The PDK used here is ASAP7 with modified .lib files: the timing, capacitance and power values were changed, while the .lef, .gds and wire RC files are unchanged. All results below are for the modified .lib, and differ from what the original PDK gives.

`src/rtl/mult_pkg.sv`:
```
// Shared widths and types for the shared-multiplier scheduler.
package mult_pkg;

  localparam int OP_W   = 24;
  localparam int PROD_W = 2 * OP_W;

  typedef logic [OP_W-1:0]   op_t;
  typedef logic [PROD_W-1:0] prod_t;

endpackage

```
`src/rtl/mult_rr_arbiter.sv`:
```
// Combinational round-robin grant over NUM_REQ requesters; owns the rotating
// priority pointer, which moves past the winner whenever a grant is taken.
module mult_rr_arbiter
  import mult_pkg::*;
#(
  parameter int NUM_REQ = 4,
  parameter int ID_W    = $clog2(NUM_REQ)
) (
  input  logic               clk,
  input  logic               rst_n,
  input  logic [NUM_REQ-1:0] req_i,
  input  logic               adv_i,
  output logic [NUM_REQ-1:0] grant_o,
  output logic [ID_W-1:0]    grant_idx_o
);

  logic [ID_W-1:0] ptr_q, ptr_d;
  logic            found;
  int              pos;

  // Scan from ptr_q upward, wrapping, and keep the first asserted request.
  always_comb begin
    grant_o     = '0;
    grant_idx_o = '0;
    found       = 1'b0;
    pos         = 0;
    for (int k = 0; k < NUM_REQ; k++) begin
      pos = int'(ptr_q) + k;
      if (pos >= NUM_REQ) pos = pos - NUM_REQ;
      if (!found && ((req_i >> pos) & NUM_REQ'(1)) != '0) begin
        found       = 1'b1;
        grant_o     = NUM_REQ'(1) << pos;
        grant_idx_o = ID_W'(pos);
      end
    end
  end

  always_comb begin
    ptr_d = ptr_q;
    if (adv_i && found) begin
      if (int'(grant_idx_o) == NUM_REQ - 1) ptr_d = '0;
      else                                  ptr_d = grant_idx_o + ID_W'(1);
    end
  end

  always_ff @(posedge clk or negedge rst_n) begin
    if (!rst_n) ptr_q <= '0;
    else        ptr_q <= ptr_d;
  end

endmodule

```
`src/rtl/mult_share_sched.sv`:
```
// Shares one OP_W x OP_W unsigned multiplier among NUM_REQ requesters through
// a two-stage pipeline (operand register, product register) with backpressure.
module mult_share_sched
  import mult_pkg::*;
#(
  parameter int NUM_REQ = 4,
  parameter int OP_W    = mult_pkg::OP_W,
  parameter int ID_W    = $clog2(NUM_REQ)
) (
  input  logic                    clk,
  input  logic                    rst_n,
  input  logic [NUM_REQ-1:0]      req_valid,
  output logic [NUM_REQ-1:0]      req_ready,
  input  logic [NUM_REQ*OP_W-1:0] req_a,
  input  logic [NUM_REQ*OP_W-1:0] req_b,
  output logic                    resp_valid,
  input  logic                    resp_ready,
  output logic [ID_W-1:0]         resp_id,
  output logic [2*OP_W-1:0]       resp_data,
  output logic                    busy
);

  localparam int PRD_W = 2 * OP_W;

  logic                    adv;
  logic [NUM_REQ-1:0]      grant;
  logic [ID_W-1:0]         grant_idx;
  logic [NUM_REQ*OP_W-1:0] mask_a, mask_b;
  logic [OP_W-1:0]         sel_a, sel_b;

  logic                    s1_valid_q, s1_valid_d;
  logic [ID_W-1:0]         s1_id_q, s1_id_d;
  logic [OP_W-1:0]         s1_a_q, s1_a_d;
  logic [OP_W-1:0]         s1_b_q, s1_b_d;
  logic                    s2_valid_q, s2_valid_d;
  logic [ID_W-1:0]         s2_id_q, s2_id_d;
  logic [PRD_W-1:0]        s2_prod_q, s2_prod_d;

  // The whole pipeline moves together; a stalled output freezes both stages.
  assign adv = !s2_valid_q || resp_ready;

  mult_rr_arbiter #(
    .NUM_REQ (NUM_REQ),
    .ID_W    (ID_W)
  ) u_arb (
    .clk         (clk),
    .rst_n       (rst_n),
    .req_i       (req_valid),
    .adv_i       (adv),
    .grant_o     (grant),
    .grant_idx_o (grant_idx)
  );

  assign req_ready = rst_n ? (grant & {NUM_REQ{adv}}) : '0;

  for (genvar gi = 0; gi < NUM_REQ; gi++) begin : g_mask
    assign mask_a[gi*OP_W +: OP_W] = req_a[gi*OP_W +: OP_W] & {OP_W{grant[gi]}};
    assign mask_b[gi*OP_W +: OP_W] = req_b[gi*OP_W +: OP_W] & {OP_W{grant[gi]}};
  end

  // Grant is one-hot, so OR-reducing the masked lanes selects the winner.
  always_comb begin
    sel_a = '0;
    sel_b = '0;
    for (int i = 0; i < NUM_REQ; i++) begin
      sel_a = sel_a | OP_W'(mask_a >> (i * OP_W));
      sel_b = sel_b | OP_W'(mask_b >> (i * OP_W));
    end
  end

  always_comb begin
    s1_valid_d = s1_valid_q;
    s1_id_d    = s1_id_q;
    s1_a_d     = s1_a_q;
    s1_b_d     = s1_b_q;
    s2_valid_d = s2_valid_q;
    s2_id_d    = s2_id_q;
    s2_prod_d  = s2_prod_q;
    if (adv) begin
      s1_valid_d = |grant;
      if (|grant) begin
        s1_id_d = grant_idx;
        s1_a_d  = sel_a;
        s1_b_d  = sel_b;
      end
      s2_valid_d = s1_valid_q;
      if (s1_valid_q) begin
        s2_id_d   = s1_id_q;
        s2_prod_d = PRD_W'(s1_a_q) * PRD_W'(s1_b_q);
      end
    end
  end

  always_ff @(posedge clk or negedge rst_n) begin
    if (!rst_n) begin
      s1_valid_q <= 1'b0;
      s1_id_q    <= '0;
      s1_a_q     <= '0;
      s1_b_q     <= '0;
      s2_valid_q <= 1'b0;
      s2_id_q    <= '0;
      s2_prod_q  <= '0;
    end else begin
      s1_valid_q <= s1_valid_d;
      s1_id_q    <= s1_id_d;
      s1_a_q     <= s1_a_d;
      s1_b_q     <= s1_b_d;
      s2_valid_q <= s2_valid_d;
      s2_id_q    <= s2_id_d;
      s2_prod_q  <= s2_prod_d;
    end
  end

  assign resp_valid = s2_valid_q;
  assign resp_id    = s2_id_q;
  assign resp_data  = s2_prod_q;
  assign busy       = s1_valid_q || s2_valid_q;

  a_ready_onehot: assert property (@(posedge clk) disable iff (!rst_n) $onehot0(req_ready));

  a_resp_hold: assert property (@(posedge clk) disable iff (!rst_n)
    (resp_valid && !resp_ready) |=> (resp_valid && $stable(resp_id) && $stable(resp_data)));

endmodule
```
`config.mk`:
```
export PLATFORM = asap7
export DESIGN_NAME = mult_share_sched
export DESIGN_NICKNAME = d
export VERILOG_FILES = /design/src/rtl/mult_pkg.sv /design/src/rtl/mult_rr_arbiter.sv /design/src/rtl/mult_share_sched.sv
export SDC_FILE = /design/constraint.sdc
export NUM_CORES = 2
export LEC_CHECK = 0
export BC_NLDM_LIB_FILES = /design/modified/asap7sc7p5t_AO_RVT_FF_nldm_211120.lib /design/modified/asap7sc7p5t_INVBUF_RVT_FF_nldm_220122.lib /design/modified/asap7sc7p5t_OA_RVT_FF_nldm_211120.lib /design/modified/asap7sc7p5t_SIMPLE_RVT_FF_nldm_211120.lib /design/modified/asap7sc7p5t_SEQ_RVT_FF_nldm_220123.lib
export BUFFER_PORTS_ARGS = -buffer_cell BUFx4_ASAP7_75t_R
export CAP_MARGIN = 20
export CORE_MARGIN = 2
export CORE_UTILIZATION = 40
export CORNER = BC
export CTS_BUF_LIST = BUFx4_ASAP7_75t_R BUFx8_ASAP7_75t_R
export CTS_CLUSTER_SIZE = 20
export DETAILED_ROUTE_END_ITERATION = 6
export SLEW_MARGIN = 20
export SYNTH_ARGS = -nofsm -noshare
export SYNTH_HDL_FRONTEND = slang
export SYNTH_SLANG_ARGS = --single-unit
```
`constraint.sdc`:
```
# times in ps, capacitances in fF
create_clock -name clk -period 424 [get_ports clk]
set_clock_uncertainty 20 [all_clocks]
set_input_delay 21.2 -clock clk [delete_from_list [all_inputs] [get_ports clk]]
set_output_delay 21.2 -clock clk [all_outputs]
set_load 2 [all_outputs]
```
`asap7_excerpts/config.mk`:
```
# Excerpt of asap7/config.mk
# The design's config.mk overrides what is set with ?=.
export DONT_USE_CELLS          = *x1p*_ASAP7* *xp*_ASAP7*
export DONT_USE_CELLS          += SDF* ICG*
export PLACE_DENSITY ?= 0.60
export MIN_ROUTING_LAYER       ?= M2
export MIN_CLK_ROUTING_LAYER   ?= M4
export MAX_ROUTING_LAYER       ?= M7
```
`asap7_excerpts/tech.lef`:
```
# Excerpt of asap7/lef/asap7_tech_1x_201209.lef
LAYER M1
  TYPE ROUTING ;
  DIRECTION VERTICAL ;
  PITCH 0.036 ;
  WIDTH 0.018 ;
END M1
LAYER M2
  TYPE ROUTING ;
  DIRECTION HORIZONTAL ;
  WIDTH 0.018 ;
  PITCH 0.045 0.036 ;
END M2
LAYER M3
  TYPE ROUTING ;
  DIRECTION VERTICAL ;
  PITCH 0.036 ;
  WIDTH 0.018 ;
END M3
LAYER M4
  TYPE ROUTING ;
  DIRECTION HORIZONTAL ;
  PITCH 0.048 ;
  WIDTH 0.024 ;
END M4
LAYER M5
  TYPE ROUTING ;
  DIRECTION VERTICAL ;
  PITCH 0.048 ;
  WIDTH 0.024 ;
END M5
LAYER M6
  TYPE ROUTING ;
  DIRECTION HORIZONTAL ;
  PITCH 0.064 ;
  WIDTH 0.032 ;
END M6
LAYER M7
  TYPE ROUTING ;
  DIRECTION VERTICAL ;
  PITCH 0.064 ;
  WIDTH 0.032 ;
  TYPE ROUTING ;
  DIRECTION VERTICAL ;
END M7
# Excerpt of asap7/lef/asap7sc7p5t_28_R_1x_220121a.lef
SITE asap7sc7p5t
  CLASS CORE ;
  SIZE 0.054 BY 0.270 ;
END asap7sc7p5t
```
`asap7_excerpts/setRC.tcl`:
```
# Excerpt of asap7/setRC.tcl
# kohm/um and fF/um, for estimates until the routed wires are extracted.
set_layer_rc -layer M2 -resistance 4.62311E-02 -capacitance 1.84542E-01
set_layer_rc -layer M3 -resistance 3.63251E-02 -capacitance 1.53955E-01
set_layer_rc -layer M4 -resistance 2.03083E-02 -capacitance 1.89434E-01
set_layer_rc -layer M5 -resistance 1.93005E-02 -capacitance 1.71593E-01
set_layer_rc -layer M6 -resistance 1.18619E-02 -capacitance 1.76146E-01
set_layer_rc -layer M7 -resistance 1.25311E-02 -capacitance 1.47030E-01
set_wire_rc -signal -resistance 3.23151E-02 -capacitance 1.73323E-01
set_wire_rc -clock -resistance 5.13971E-02 -capacitance 1.44549E-01
```
`asap7_excerpts/modified/cells.lib`:
```
/* Modified .lib (not the original ASAP7 values) */
/* Excerpt of the modified library that the flow read. Cells: for some kinds of gate, the type with
   the most instances after synthesis. It also covers part of the worst setup path after synthesis.
   Some of that path's arcs have their delay table, with only the index points near the path's slews
   and loads. Of an arc's conditions, only those that set its delay on the path are kept. The other
   tables are samples, cut to their first index points. All files have the units and conditions of
   the first. Everything else is left out. */
/* /design/modified/asap7sc7p5t_AO_RVT_FF_nldm_211120.lib (modified) */
library (asap7sc7p5t_AO_RVT_FF_nldm_211120) {
  delay_model : table_lookup;
  capacitive_load_unit (1,ff);
  leakage_power_unit : "1pW";
  time_unit : "1ps";
  voltage_unit : "1V";
  input_threshold_pct_fall : 50;
  input_threshold_pct_rise : 50;
  nom_voltage : 0.77;
  output_threshold_pct_fall : 50;
  output_threshold_pct_rise : 50;
  slew_lower_threshold_pct_fall : 10;
  slew_lower_threshold_pct_rise : 10;
  slew_upper_threshold_pct_fall : 90;
  slew_upper_threshold_pct_rise : 90;
  lu_table_template (delay_template_7x7_x1) {
    variable_1 : input_net_transition;
    variable_2 : total_output_net_capacitance;
  }
  cell (AO21x1_ASAP7_75t_R) {
    area : 0.08748;
    leakage_power () {
      value : 80.3748;
    }
    pin (Y) {
      direction : output;
      function : "(A1 * A2) + (B)";
    }
    pin (A1) {
      direction : input;
      capacitance : 0.75021;
      rise_capacitance : 0.75021;
      fall_capacitance : 0.740032;
    }
    pin (A2) {
      direction : input;
      capacitance : 0.767349;
      rise_capacitance : 0.767349;
      fall_capacitance : 0.767141;
    }
    pin (B) {
      direction : input;
      capacitance : 0.7677;
      rise_capacitance : 0.75845;
      fall_capacitance : 0.7677;
    }
  }
  cell (AOI211x1_ASAP7_75t_R) {
    area : 0.17496;
    pin (Y) {
      direction : output;
      function : "(!A1 * !B * !C) + (!A2 * !B * !C)";
      timing () {
        related_pin : "A1";
        timing_sense : negative_unate;
        timing_type : combinational;
        cell_fall (delay_template_7x7_x1) {
          index_1 ("20, 40");
          index_2 ("1.44, 2.88");
          values ( \
            "8.5471, 11.49", \
            "10.1735, 13.4233" \
          );
        }
      }
    }
    pin (A1) {
      direction : input;
      capacitance : 1.10808;
      rise_capacitance : 1.09759;
      fall_capacitance : 1.10808;
    }
    pin (A2) {
      direction : input;
      capacitance : 1.20637;
      rise_capacitance : 1.18724;
      fall_capacitance : 1.20637;
    }
    pin (B) {
      direction : input;
      capacitance : 1.17984;
      rise_capacitance : 1.1601;
      fall_capacitance : 1.17984;
    }
    pin (C) {
      direction : input;
      capacitance : 1.28221;
      rise_capacitance : 1.28221;
      fall_capacitance : 1.28022;
    }
  }
}
/* /design/modified/asap7sc7p5t_INVBUF_RVT_FF_nldm_220122.lib (modified) */
library (asap7sc7p5t_INVBUF_RVT_FF_nldm_211120) {
  lu_table_template (delay_template_7x7_x1) {
    variable_1 : input_net_transition;
    variable_2 : total_output_net_capacitance;
  }
  cell (BUFx2_ASAP7_75t_R) {
    area : 0.0729;
    leakage_power () {
      value : 103.505;
    }
    pin (Y) {
      direction : output;
      function : "A";
      timing () {
        related_pin : "A";
        timing_sense : positive_unate;
        timing_type : combinational;
        cell_rise (delay_template_7x7_x1) {
          index_1 ("10, 20");
          index_2 ("5.76, 11.52");
          values ( \
            "14.5498, 19.9809", \
            "16.4454, 21.8756" \
          );
        }
      }
    }
    pin (A) {
      direction : input;
      capacitance : 0.594353;
      rise_capacitance : 0.594353;
      fall_capacitance : 0.594007;
    }
  }
  cell (INVx1_ASAP7_75t_R) {
    area : 0.04374;
    leakage_power () {
      value : 52.5121;
    }
    pin (Y) {
      direction : output;
      function : "!A";
      timing () {
        related_pin : "A";
        timing_sense : negative_unate;
        timing_type : combinational;
        cell_rise (delay_template_7x7_x1) {
          index_1 ("20, 40");
          index_2 ("1.44, 2.88, 5.76");
          values ( \
            "7.04831, 9.80532, 14.4435", \
            "9.38558, 13.0788, 18.6712" \
          );
        }
      }
    }
    pin (A) {
      direction : input;
      capacitance : 0.704227;
      rise_capacitance : 0.704188;
      fall_capacitance : 0.704227;
    }
  }
}
/* /design/modified/asap7sc7p5t_OA_RVT_FF_nldm_211120.lib (modified) */
library (asap7sc7p5t_OA_RVT_FF_nldm_211120) {
  lu_table_template (delay_template_7x7_x1) {
    variable_1 : input_net_transition;
    variable_2 : total_output_net_capacitance;
  }
  cell (OA211x2_ASAP7_75t_R) {
    area : 0.11664;
    pin (Y) {
      direction : output;
      function : "(A1 * B * C) + (A2 * B * C)";
      timing () {
        related_pin : "C";
        timing_sense : positive_unate;
        timing_type : combinational;
        when : "(A1 * A2 * B)";
        cell_fall (delay_template_7x7_x1) {
          index_1 ("5, 10, 20");
          index_2 ("1.44, 2.88, 5.76");
          values ( \
            "26.3294, 29.1467, 33.6226", \
            "27.8105, 30.6407, 35.129", \
            "30.9928, 33.8277, 38.3014" \
          );
        }
      }
    }
    pin (A1) {
      direction : input;
      capacitance : 0.568224;
      rise_capacitance : 0.563471;
      fall_capacitance : 0.568224;
    }
    pin (A2) {
      direction : input;
      capacitance : 0.59894;
      rise_capacitance : 0.59857;
      fall_capacitance : 0.59894;
    }
    pin (B) {
      direction : input;
      capacitance : 0.458868;
      rise_capacitance : 0.458868;
      fall_capacitance : 0.451806;
    }
    pin (C) {
      direction : input;
      capacitance : 0.469624;
      rise_capacitance : 0.469624;
      fall_capacitance : 0.461099;
    }
  }
  cell (OA21x2_ASAP7_75t_R) {
    area : 0.10206;
    leakage_power () {
      value : 179.957;
    }
    pin (Y) {
      direction : output;
      function : "(A1 * B) + (A2 * B)";
    }
    pin (A1) {
      direction : input;
      capacitance : 0.649275;
      rise_capacitance : 0.640626;
      fall_capacitance : 0.649275;
    }
    pin (A2) {
      direction : input;
      capacitance : 0.680915;
      rise_capacitance : 0.680915;
      fall_capacitance : 0.680842;
    }
    pin (B) {
      direction : input;
      capacitance : 0.668137;
      rise_capacitance : 0.668137;
      fall_capacitance : 0.660715;
    }
  }
}
/* /design/modified/asap7sc7p5t_SIMPLE_RVT_FF_nldm_211120.lib (modified) */
library (asap7sc7p5t_SIMPLE_RVT_FF_nldm_250407) {
  lu_table_template (delay_template_7x7) {
    variable_1 : input_net_transition;
    variable_2 : total_output_net_capacitance;
  }
  power_lut_template (power_template_7x7) {
    variable_1 : input_transition_time;
    variable_2 : total_output_net_capacitance;
  }
  cell (AND2x2_ASAP7_75t_R) {
    area : 0.08748;
    cell_leakage_power : 127.945;
    leakage_power () {
      value : 127.945;
    }
    pin (Y) {
      direction : output;
      function : "(A * B)";
      timing () {
        related_pin : "A";
        timing_sense : positive_unate;
        timing_type : combinational;
        cell_rise (delay_template_7x7) {
          index_1 ("5, 10");
          index_2 ("1.44, 2.88");
          values ( \
            "10.5551, 12.3624", \
            "11.2596, 13.0652" \
          );
        }
      }
    }
    pin (A) {
      direction : input;
      capacitance : 0.463732;
      rise_capacitance : 0.463732;
      fall_capacitance : 0.454474;
    }
    pin (B) {
      direction : input;
      capacitance : 0.473149;
      rise_capacitance : 0.472434;
      fall_capacitance : 0.473149;
    }
  }
  cell (FAx1_ASAP7_75t_R) {
    area : 0.20412;
    cell_leakage_power : 186.15;
    leakage_power () {
      value : 186.15;
    }
    pin (CON) {
      direction : output;
      function : "(!A * !B) + (!A * !CI) + (!B * !CI)";
      timing () {
        related_pin : "CI";
        timing_sense : negative_unate;
        timing_type : combinational;
        when : "(!A * B)";
        cell_rise (delay_template_7x7) {
          index_1 ("5, 10");
          index_2 ("2.88, 5.76");
          values ( \
            "20.1918, 32.2894", \
            "21.4108, 33.5469" \
          );
        }
      }
      internal_power () {
        related_pin : "CI";
        rise_power (power_template_7x7) {
          index_1 ("5, 10, 20");
          index_2 ("0.72, 1.44, 2.88");
          values ( \
            "0.654003, 0.658508, 0.661825", \
            "0.644379, 0.651442, 0.657543", \
            "0.629235, 0.639537, 0.64953" \
          );
        }
      }
    }
    pin (SN) {
      direction : output;
      function : "(A * B * !CI) + (A * !B * CI) + (!A * B * CI) + (!A * !B * !CI)";
    }
    pin (A) {
      direction : input;
      capacitance : 1.77765;
      rise_capacitance : 1.77765;
      fall_capacitance : 1.77602;
    }
    pin (B) {
      direction : input;
      capacitance : 1.95052;
      rise_capacitance : 1.94768;
      fall_capacitance : 1.95052;
    }
    pin (CI) {
      direction : input;
      capacitance : 1.43662;
      rise_capacitance : 1.43466;
      fall_capacitance : 1.43662;
    }
  }
  cell (NAND2x1_ASAP7_75t_R) {
    area : 0.08748;
    cell_leakage_power : 91.2785;
    leakage_power () {
      value : 91.2785;
    }
    pin (Y) {
      direction : output;
      function : "(!A) + (!B)";
      timing () {
        related_pin : "A";
        timing_sense : negative_unate;
        timing_type : combinational;
        cell_rise (delay_template_7x7) {
          index_1 ("5, 10, 20");
          index_2 ("0.72, 1.44");
          values ( \
            "4.80806, 6.04946", \
            "5.82427, 7.07308", \
            "7.62247, 9.10836" \
          );
        }
      }
    }
    pin (A) {
      direction : input;
      capacitance : 1.00345;
      rise_capacitance : 1.00345;
      fall_capacitance : 0.972138;
    }
    pin (B) {
      direction : input;
      capacitance : 1.00491;
      rise_capacitance : 1.00341;
      fall_capacitance : 1.00491;
    }
  }
  cell (NOR2x1_ASAP7_75t_R) {
    area : 0.08748;
    cell_leakage_power : 54.13;
    leakage_power () {
      value : 54.13;
    }
    pin (Y) {
      direction : output;
      function : "(!A * !B)";
      timing () {
        related_pin : "B";
        timing_sense : negative_unate;
        timing_type : combinational;
        cell_fall (delay_template_7x7) {
          index_1 ("10, 20, 40");
          index_2 ("0.72, 1.44, 2.88");
          values ( \
            "6.73905, 8.6187, 11.9502", \
            "8.36978, 10.8552, 14.8298", \
            "10.5604, 13.7911, 19.007" \
          );
        }
      }
      internal_power () {
        related_pin : "B";
        rise_power (power_template_7x7) {
          index_1 ("5, 10");
          index_2 ("0.72, 1.44, 2.88");
          values ( \
            "0.75761, 0.775119, 0.7892", \
            "0.738144, 0.752664, 0.771798" \
          );
        }
      }
    }
    pin (A) {
      direction : input;
      capacitance : 0.860658;
      rise_capacitance : 0.831673;
      fall_capacitance : 0.860658;
    }
    pin (B) {
      direction : input;
      capacitance : 0.87231;
      rise_capacitance : 0.87231;
      fall_capacitance : 0.870762;
    }
  }
  cell (OR2x2_ASAP7_75t_R) {
    area : 0.08748;
    cell_leakage_power : 154.859;
    leakage_power () {
      value : 154.859;
    }
    pin (Y) {
      direction : output;
      function : "(A) + (B)";
    }
    pin (A) {
      direction : input;
      capacitance : 0.522448;
      rise_capacitance : 0.510975;
      fall_capacitance : 0.522448;
    }
    pin (B) {
      direction : input;
      capacitance : 0.520558;
      rise_capacitance : 0.520558;
      fall_capacitance : 0.520039;
    }
  }
  cell (OR3x1_ASAP7_75t_R) {
    area : 0.08748;
    pin (Y) {
      direction : output;
      function : "(A) + (B) + (C)";
      timing () {
        related_pin : "C";
        timing_sense : positive_unate;
        timing_type : combinational;
        cell_fall (delay_template_7x7) {
          index_1 ("20, 40, 80");
          index_2 ("2.88, 5.76");
          values ( \
            "18.0728, 22.6564", \
            "19.783, 24.4314", \
            "22.3991, 27.1479" \
          );
        }
      }
    }
    pin (A) {
      direction : input;
      capacitance : 0.594862;
      rise_capacitance : 0.594862;
      fall_capacitance : 0.593745;
    }
    pin (B) {
      direction : input;
      capacitance : 0.558;
      rise_capacitance : 0.547329;
      fall_capacitance : 0.558;
    }
    pin (C) {
      direction : input;
      capacitance : 0.588104;
      rise_capacitance : 0.576178;
      fall_capacitance : 0.588104;
    }
  }
  cell (TIEHIx1_ASAP7_75t_R) {
    area : 0.04374;
    cell_leakage_power : 1.35781;
    leakage_power () {
      value : 1.35781;
    }
    pin (H) {
      direction : output;
      function : "1";
    }
  }
  cell (XNOR2x2_ASAP7_75t_R) {
    area : 0.16038;
    cell_leakage_power : 308.73;
    leakage_power () {
      value : 308.73;
    }
    pin (Y) {
      direction : output;
      function : "(A * B) + (!A * !B)";
    }
    pin (A) {
      direction : input;
      capacitance : 0.963194;
      rise_capacitance : 0.957489;
      fall_capacitance : 0.963194;
    }
    pin (B) {
      direction : input;
      capacitance : 0.902763;
      rise_capacitance : 0.902763;
      fall_capacitance : 0.817213;
    }
  }
  cell (XOR2x2_ASAP7_75t_R) {
    area : 0.16038;
    pin (Y) {
      direction : output;
      function : "(A * !B) + (!A * B)";
      timing () {
        related_pin : "A";
        timing_sense : positive_unate;
        timing_type : combinational;
        when : "!B";
        cell_fall (delay_template_7x7) {
          index_1 ("20, 40, 80");
          index_2 ("1.44, 2.88");
          values ( \
            "12.2048, 13.5369", \
            "15.0077, 16.3809", \
            "18.9724, 20.4043" \
          );
        }
      }
    }
    pin (A) {
      direction : input;
      capacitance : 0.886285;
      rise_capacitance : 0.81766;
      fall_capacitance : 0.886285;
    }
    pin (B) {
      direction : input;
      capacitance : 0.962749;
      rise_capacitance : 0.962749;
      fall_capacitance : 0.956928;
    }
  }
}
/* /design/modified/asap7sc7p5t_SEQ_RVT_FF_nldm_220123.lib (modified) */
library (asap7sc7p5t_SEQ_RVT_FF_nldm_220123) {
  lu_table_template (delay_template_7x7) {
    variable_1 : input_net_transition;
    variable_2 : total_output_net_capacitance;
  }
  power_lut_template (passive_power_template_7x1) {
    variable_1 : input_transition_time;
  }
  cell (DFFASRHQNx1_ASAP7_75t_R) {
    area : 0.37908;
    leakage_power () {
      value : 173.511;
    }
    pin (QN) {
      direction : output;
      function : "IQN";
      timing () {
        related_pin : "CLK";
        timing_sense : non_unate;
        timing_type : rising_edge;
        cell_rise (delay_template_7x7) {
          index_1 ("5, 10");
          index_2 ("1.44, 2.88, 5.76, 11.52");
          values ( \
            "23.8807, 27.3202, 33.0302, 42.7434", \
            "24.7806, 28.2217, 33.9305, 43.6655" \
          );
        }
      }
    }
    pin (CLK) {
      direction : input;
      capacitance : 0.523278;
      rise_capacitance : 0.523278;
      fall_capacitance : 0.523076;
      internal_power () {
        when : "(!D * !RESETN * !SETN * !QN)";
        rise_power (passive_power_template_7x1) {
          index_1 ("5, 10, 20");
          values ( \
            "0.357915, 0.352736, 0.34772" \
          );
        }
      }
    }
    pin (D) {
      direction : input;
      capacitance : 0.648366;
      rise_capacitance : 0.648366;
      fall_capacitance : 0.645331;
    }
    pin (RESETN) {
      direction : input;
      capacitance : 0.835025;
      rise_capacitance : 0.835025;
      fall_capacitance : 0.832315;
    }
    pin (SETN) {
      direction : input;
      capacitance : 1.21104;
      rise_capacitance : 1.20859;
      fall_capacitance : 1.21104;
    }
    ff (IQN,IQNN) {
      clear : "!SETN";
      clocked_on : "CLK";
      next_state : "!D";
      preset : "!RESETN";
    }
  }
}
```
Results with the modified .lib:
---- After elaboration in Yosys (flattened, before gate mapping) ----
Cells that the tools add are included.
operators by class
  add/sub/neg operators ................... 8
  $mul .................................... 1
  $lt $le $gt $ge ......................... 4
  equality and inequality tests ........... 1
  shift-type cells ........................ 8
  mux-type cells .......................... 18
  bitwise operators ....................... 15
  reductions and logical operators ........ 13
operators by type and width
  kind                                                                count
  AND 24 bit                                                          8
  OR 24 bit                                                           6
  2-to-1 mux 32 bit                                                   4
  left shift 1 x 32 -> 4 bit, first input constant                    4
  right shift 4 x 32 -> 1 bit                                         4
  greater-or-equal comparator 32 x 4 -> 1 bit, second input constant  3
  subtractor 32 x 4 -> 32 bit, second input constant                  3
  multiplier 24 x 24 -> 48 bit                                        1
  2-to-1 mux 4 bit                                                    5
  2-to-1 mux 2 bit                                                    5
  adder 2 x 2 -> 3 bit, second input constant                         2
  AND 4 bit                                                           1
  logical AND 1 bit                                                   4
  zero test 1 bit                                                     4
  2-to-1 mux 1 bit                                                    4
  AND reduction 2 bit                                                 2
  OR reduction 4 bit                                                  1
  subtractor 2 x 3 -> 4 bit, second input constant                    1
  adder 2 x 1 -> 3 bit, second input constant                         1
  greater-or-equal comparator 2 x 3 -> 1 bit, second input constant   1
  adder 2 x 1 -> 2 bit, second input constant                         1
  == test 2 x 1 -> 1 bit, second input constant                       1
  logical OR 1 bit                                                    2
storage, ports and cells
  register bits ........................... 104
  input port bits ......................... 199
  output and inout port bits .............. 56
  logic and storage cells ................. 76

---- Longest topological paths before layout ----
  depth after elaboration ................. 17
  depth in mapped cells ................... 28
  depth with buffers taken out ............ 24

---- Hierarchy ----
A second synthesis with hierarchy kept.
unflattened totals
  cells, all modules ...................... 3,264
  area, all modules ....................... 360.840 um^2
by module, submodules not included
  module            times used  cells each  area an instance (um^2)  sequential area each (um^2)
  mult_share_sched  1           3,224       356.233                  38.666
  mult_rr_arbiter   1           40          4.607                    0.758

---- Worst setup path after synthesis ----
No wires, ideal clock.
  kind .................................... register -> register
  from .................................... register s1_a_q[1]
  to ...................................... register s2_prod_q[39], in the netlist resp_data[39]
  setup time .............................. 8.6 ps
  data arrival time ....................... 458.0 ps
  required time ........................... 395.4 ps
  path slack .............................. -62.7 ps
  cell stages (with the launch flop) ...... 24
  buffers on the path ..................... 3
  period minus slack after synthesis ...... 486.7 ps
  cell sequence ........................... DFFASRHQNx1 -> BUFx2 -> BUFx2 -> BUFx2 -> NOR2x1 -> XNOR2x2 -> XNOR2x2 -> FAx1 -> OR3x1 -> NOR2x1 -> FAx1 -> XOR2x2 -> FAx1 -> INVx1 -> FAx1 -> OA21x2 -> OAI22x1 -> AOI211x1 -> OR4x1 -> OA211x2 -> OAI21x1 -> AO211x2 -> XNOR2x1 -> OA21x2
on the way
  cells in the longest elaborated chain, start to end .. 1
RTL lines
  what                          line                     text
  start: declaration            mult_share_sched.sv:33   logic [OP_W-1:0] s1_a_q, s1_a_d;
  start signal: assignment      mult_share_sched.sv:98   s1_a_q <= '0;
  start signal: assignment      mult_share_sched.sv:106  s1_a_q <= s1_a_d;
  multiplier 24 x 24 -> 48 bit  mult_share_sched.sv:89   s2_prod_d = PRD_W'(s1_a_q) * PRD_W'(s1_b_q);
  end signal: assignment        mult_share_sched.sv:110  s2_prod_q <= s2_prod_d;
  end: declaration              mult_share_sched.sv:37   logic [PRD_W-1:0] s2_prod_q, s2_prod_d;
No other way between the ends.
A chain may end at the register's enable or synchronous reset.

---- Worst setup path in the final report ----
  from .................................... register s1_a_q[9]
  to ...................................... register s2_prod_q[31], in the netlist resp_data[31]
Same word-level chain as after synthesis.

---- Cells and area after synthesis, for the excerpt's cell types ----
cells by type
  library cell      count  area (um^2)
  INVx1             869    38.010
  NOR2x1            582    50.913
  FAx1              471    96.141
  BUFx2             201    14.653
  XNOR2x2           120    19.246
  OA21x2            118    12.043
  NAND2x1           106    9.273
  DFFASRHQNx1       104    39.424
  AND2x2            94     8.223
  XOR2x2            91     14.595
  OR2x2             90     7.873
  AO21x1            76     6.648
  OR3x1             36     3.149
  OA211x2           11     1.283
  AOI211x1          4      0.700
  TIEHIx1           1      0.044
  other types (24)  252    33.097
  total             3,226  355.315

---- Cell delays on the worst setup path before layout ----
No wires, ideal clock.
launch
  kind .................................... register -> register
  launch clock arrival .................... 0.0 ps
arc by arc
  library cell  pins       edge in and out  input transition (ps)  load (fF)  arc delay (ps)
  DFFASRHQNx1   CLK to QN  rise to rise     0.0                    3.54       27.7
  BUFx2         A to Y     rise to rise     18.4                   7.77       18.0
  BUFx2         A to Y     rise to rise     18.2                   7.72       18.0
  BUFx2         A to Y     rise to rise     18.1                   8.85       19.0
  NOR2x1        B to Y     rise to fall     20.4                   1.75       11.8
  XNOR2x2       B to Y     fall to rise     13.3                   0.90       11.3
  XNOR2x2       B to Y     rise to fall     3.9                    1.95       13.1
  FAx1          B to SN    fall to fall     5.1                    3.33       47.5
  OR3x1         C to Y     fall to fall     42.1                   2.91       20.0
  NOR2x1        B to Y     fall to rise     12.2                   1.95       10.8
  FAx1          B to SN    rise to fall     15.0                   1.75       33.9
  XOR2x2        A to Y     fall to fall     26.1                   1.44       13.1
  FAx1          CI to CON  fall to rise     4.7                    3.40       22.3
  FAx1          CON to SN  rise to fall     43.7                   1.93       16.6
  INVx1         A to Y     fall to rise     28.5                   1.95       9.2
  FAx1          B to CON   rise to fall     11.4                   2.11       16.0
  OA21x2        A1 to Y    fall to fall     24.0                   1.29       20.1
  OAI22x1       B2 to Y    fall to rise     8.8                    4.60       19.6
  AOI211x1      A1 to Y    rise to fall     39.4                   2.17       11.8
  OR4x1         C to Y     fall to fall     16.3                   0.46       16.1
  OA211x2       C to Y     fall to fall     5.3                    2.77       29.0
  OAI21x1       A1 to Y    fall to rise     14.2                   3.11       16.2
  AO211x2       A1 to Y    rise to rise     23.9                   4.32       15.5
  XNOR2x1       A to Y     rise to rise     9.0                    0.68       8.0
  OA21x2        A2 to Y    rise to rise     5.6                    0.65       13.6
end of the path
  data arrival time ....................... 458.0 ps
  required time ........................... 395.4 ps
  path slack .............................. -62.7 ps

Results with the modified .lib:
==> impl_metrics.csv <==
group,metric,value,unit
layout,diodes,0,
detailed_routing,drt-initial-drc-count,661,
setup_path,startpoint_type,"flop",
placement,place_area,427,um^2
timing,whs,3.85,ps
detailed_routing,drt-m2-wl,3470,um
logic_synthesis,synthCells,3226,
placement,dp_hpwl,7630,um
timing,drv_slew,0,
die,rows,109,
layout,nNetsFinal,4816,
setup_path,endpoint_kind,"flop",
logic_synthesis,synth_flop_cell,"DFFASRHQNx1",
timing,tns,-584,ps
setup_path,worst_path_largest_cell_delay,34,ps
logic_synthesis,yosys_warnings,1,
die,die_height,33.8,um
timing,fmax,2180,MHz
layout,multi_input_area,268,um^2
timing,setup_viol,27,
detailed_routing,drc,0,
logic_synthesis,syn_area,355,um^2
setup_path,r2r_start,"s1_a_q[9]",
clock_network,root_buffer,"BUFx8",
die,dieArea,0.00114,mm^2
detailed_routing,dr_wl_m4,1260,um
logic_synthesis,synth_commonest_cells,"INVx1 (869), NOR2x1 (582), FAx1 (471)",
worst_hold_path,hp-start,"req_a[26]",
clock_network,cts_tree,"built",
worst_hold_path,min_path_type,"in2reg",
setup_path,critPathMostFrequentCell,"FAx1",
detailed_routing,first_pass_iters,4,
die,ios,255,
setup_path,worstPathArrival,465,ps
clock_network,path_clk_slew,22,ps
grt,grt_first_pass_wirelength,14200,um
status,outcome,"finished, violations left",
clock_network,h-tree-depth,3,
grt,grtUsageTotal,9.52,%
logic_synthesis,netlist_top_cells_area,"FAx1 (27%), NOR2x1 (14%), DFFASRHQNx1 (11%), INVx1 (11%), XNOR2x2 (5.4%)",
logic_synthesis,postSynthAreaPerCell,0.110,um^2
layout,final_core_utilization,52.4,%
setup_path,crit_path_top_delay_cell,"FAx1",
timing,post-route-period-util,108,%
die,start_util,40.7,%
logic_synthesis,async_flop_share,100,%
die,die_x,33.8,um
placement,port_buffers,254,
layout,seq_area,39.4,um^2
clock_network,clk_latency,38,ps
grt,grt_overflow,0,
timing,fin_crit,458,ps
timing,fin_ws,-33.9,ps
timing,worst_pin_slew,207,ps
clock_network,cts.sinks,104,
detailed_routing,ant_nets,0,
setup_path,cp.required,431,ps
die,core,874,um^2
setup_path,crit_start,"s1_a_q[9]",
layout,drive_above_1_share,40.9,%
layout,stdcell_area,458,um^2
detailed_routing,totalWireLength,8890,um
setup_path,crit_type,"reg2reg",
detailed_routing,num_vias,28000,
logic_synthesis,synth_top_area_share,27.1,%
grt,grt_pass1_vias,26600,
timing,hold_violations,0,
logic_synthesis,yosysSeqAreaShare,11.1,%
detailed_routing,m3_length,4060,um
logic_synthesis,synth.most_common_cell,"INVx1",
logic_synthesis,yosysTopAreaCell,"FAx1",
flow_run,cap_violations,0,
grt,grt_start_max_net_pins,54,
detailed_routing,viasPerCell,6.32,
timing,relSlewSlack,35.4,%
setup_path,cp_max_fo,7,
logic_synthesis,ys_ff_latch,104,
layout,fillerInstances,4840,
clock_network,clock_path_buffers,2,
clock_network,cts_made_buffers,9,
logic_synthesis,ys_types,40,
detailed_routing,wl_per_cell,2.01,um
status,violations,"setup timing",
timing,rsz0062_at_grt,"yes",
layout,syn_to_final_growth,29.0,%
placement,gp_congestion,0.633,
==> per-stage QoR <==
step,cells,setup WS (ps)
after detailed placement,4135,-45.3
after floorplan,3329,-35.7
after global placement,4133,-45.2
after global routing,4424,-48.2
after CTS,4402,-31.4
final,4424,-33.9
==> per-layer routing <==
| metal | GRT usage (%) | vias to the layer above | part of all wire [%] |
|---|---|---|---|
| M7 | 0 | - | 0 |
| M6 | 0 | 0 | 0 |
| M5 | 0.895 | 2 | 1.1 |
| M4 | 4.29 | 108 | 14 |
| M3 | 17.6 | 1763 | 46 |
| M2 | 23.9 | 15900 | 39 |
| M1 | - | 10200 | - |
==> cell type report <==
cell class,instances,area share [%]
tie cells,104,0.992
clock inverters,7,0.448
flip-flops and latches,104,8.60
well taps,273,1.74
clock buffers,9,0.344
inverters,869,8.30
repair buffers,1007,21.1
multi-input cells,2051,58.5
==> placed cells by master, fill, tap and decap left out, types with 102 or more instances in the layout <==
master,netlist,routed
XNOR2x2,120,120
NAND2x1,106,102
TIEHIx1,1,104
NOR2x1,582,515
DFFASRHQNx1,104,104
BUFx3,0,453
INVx1,869,865
BUFx2,201,181
OA21x2,118,118
BUFx4,0,254
BUFx6f,0,104
FAx1,471,471
==> flip-flops by register name, indices dropped and copies added (netlist names) <==
name         count
s1_a_q          24
s1_id_q          2
s1_valid_q       1
resp_id          2
s1_b_q          24
u_arb.ptr_q      2
resp_valid       1
resp_data       48
==> repair_timing <==
item,4_1_cts,5_1_grt
gates resized for setup,75,49
pin swaps,168,129
hold endpoints to repair,108,0
hold buffers,179,0
setup endpoints to repair,31,32
setup buffers,69,24
gates cloned,3,1
==> cells by family (layout without fill, tap and decap cells) <==
logic type | after synthesis | after routing | synth area share [%]
buffers and inverters | 1070 | 1892 | 14.8
adders and majority gates | 512 | 512 | 28.6
other | 1 | 104 | 0.0123
DFF | 104 | 104 | 11.1
AOI/OAI and AO/OA | 362 | 362 | 11.8
and+or+nand+nor | 964 | 964 | 24.1
xor gates and xnor gates | 213 | 213 | 9.62
==> worst max-delay path, delay by kind of cell (launching register included) <==
kind	cells	cell delay (ps)
DFF	1	26
buffers and inverters	10	93
AOI/OAI and AO/OA	4	68
and+or+nand+nor	2	11
xor gates and xnor gates	1	12
adders and majority gates	9	213
==> worst paths after layout <==
path / end / slack, ps / cells past startpoint
min in group asynchronous: resp_data[0] / 12 / 6
setup / recovery: resp_data[31] / -34 / 26
hold / removal: s1_a_q[2] / 4 / 5
hold reg to reg: resp_data[47] / 5 / 1
max in group asynchronous: resp_data[46] / 306 / 6
setup reg to reg: resp_data[31] / -34 / 26
Power is not shown: default switching activity piles up to over one toggle a cycle in this logic, so the estimate is an artifact.
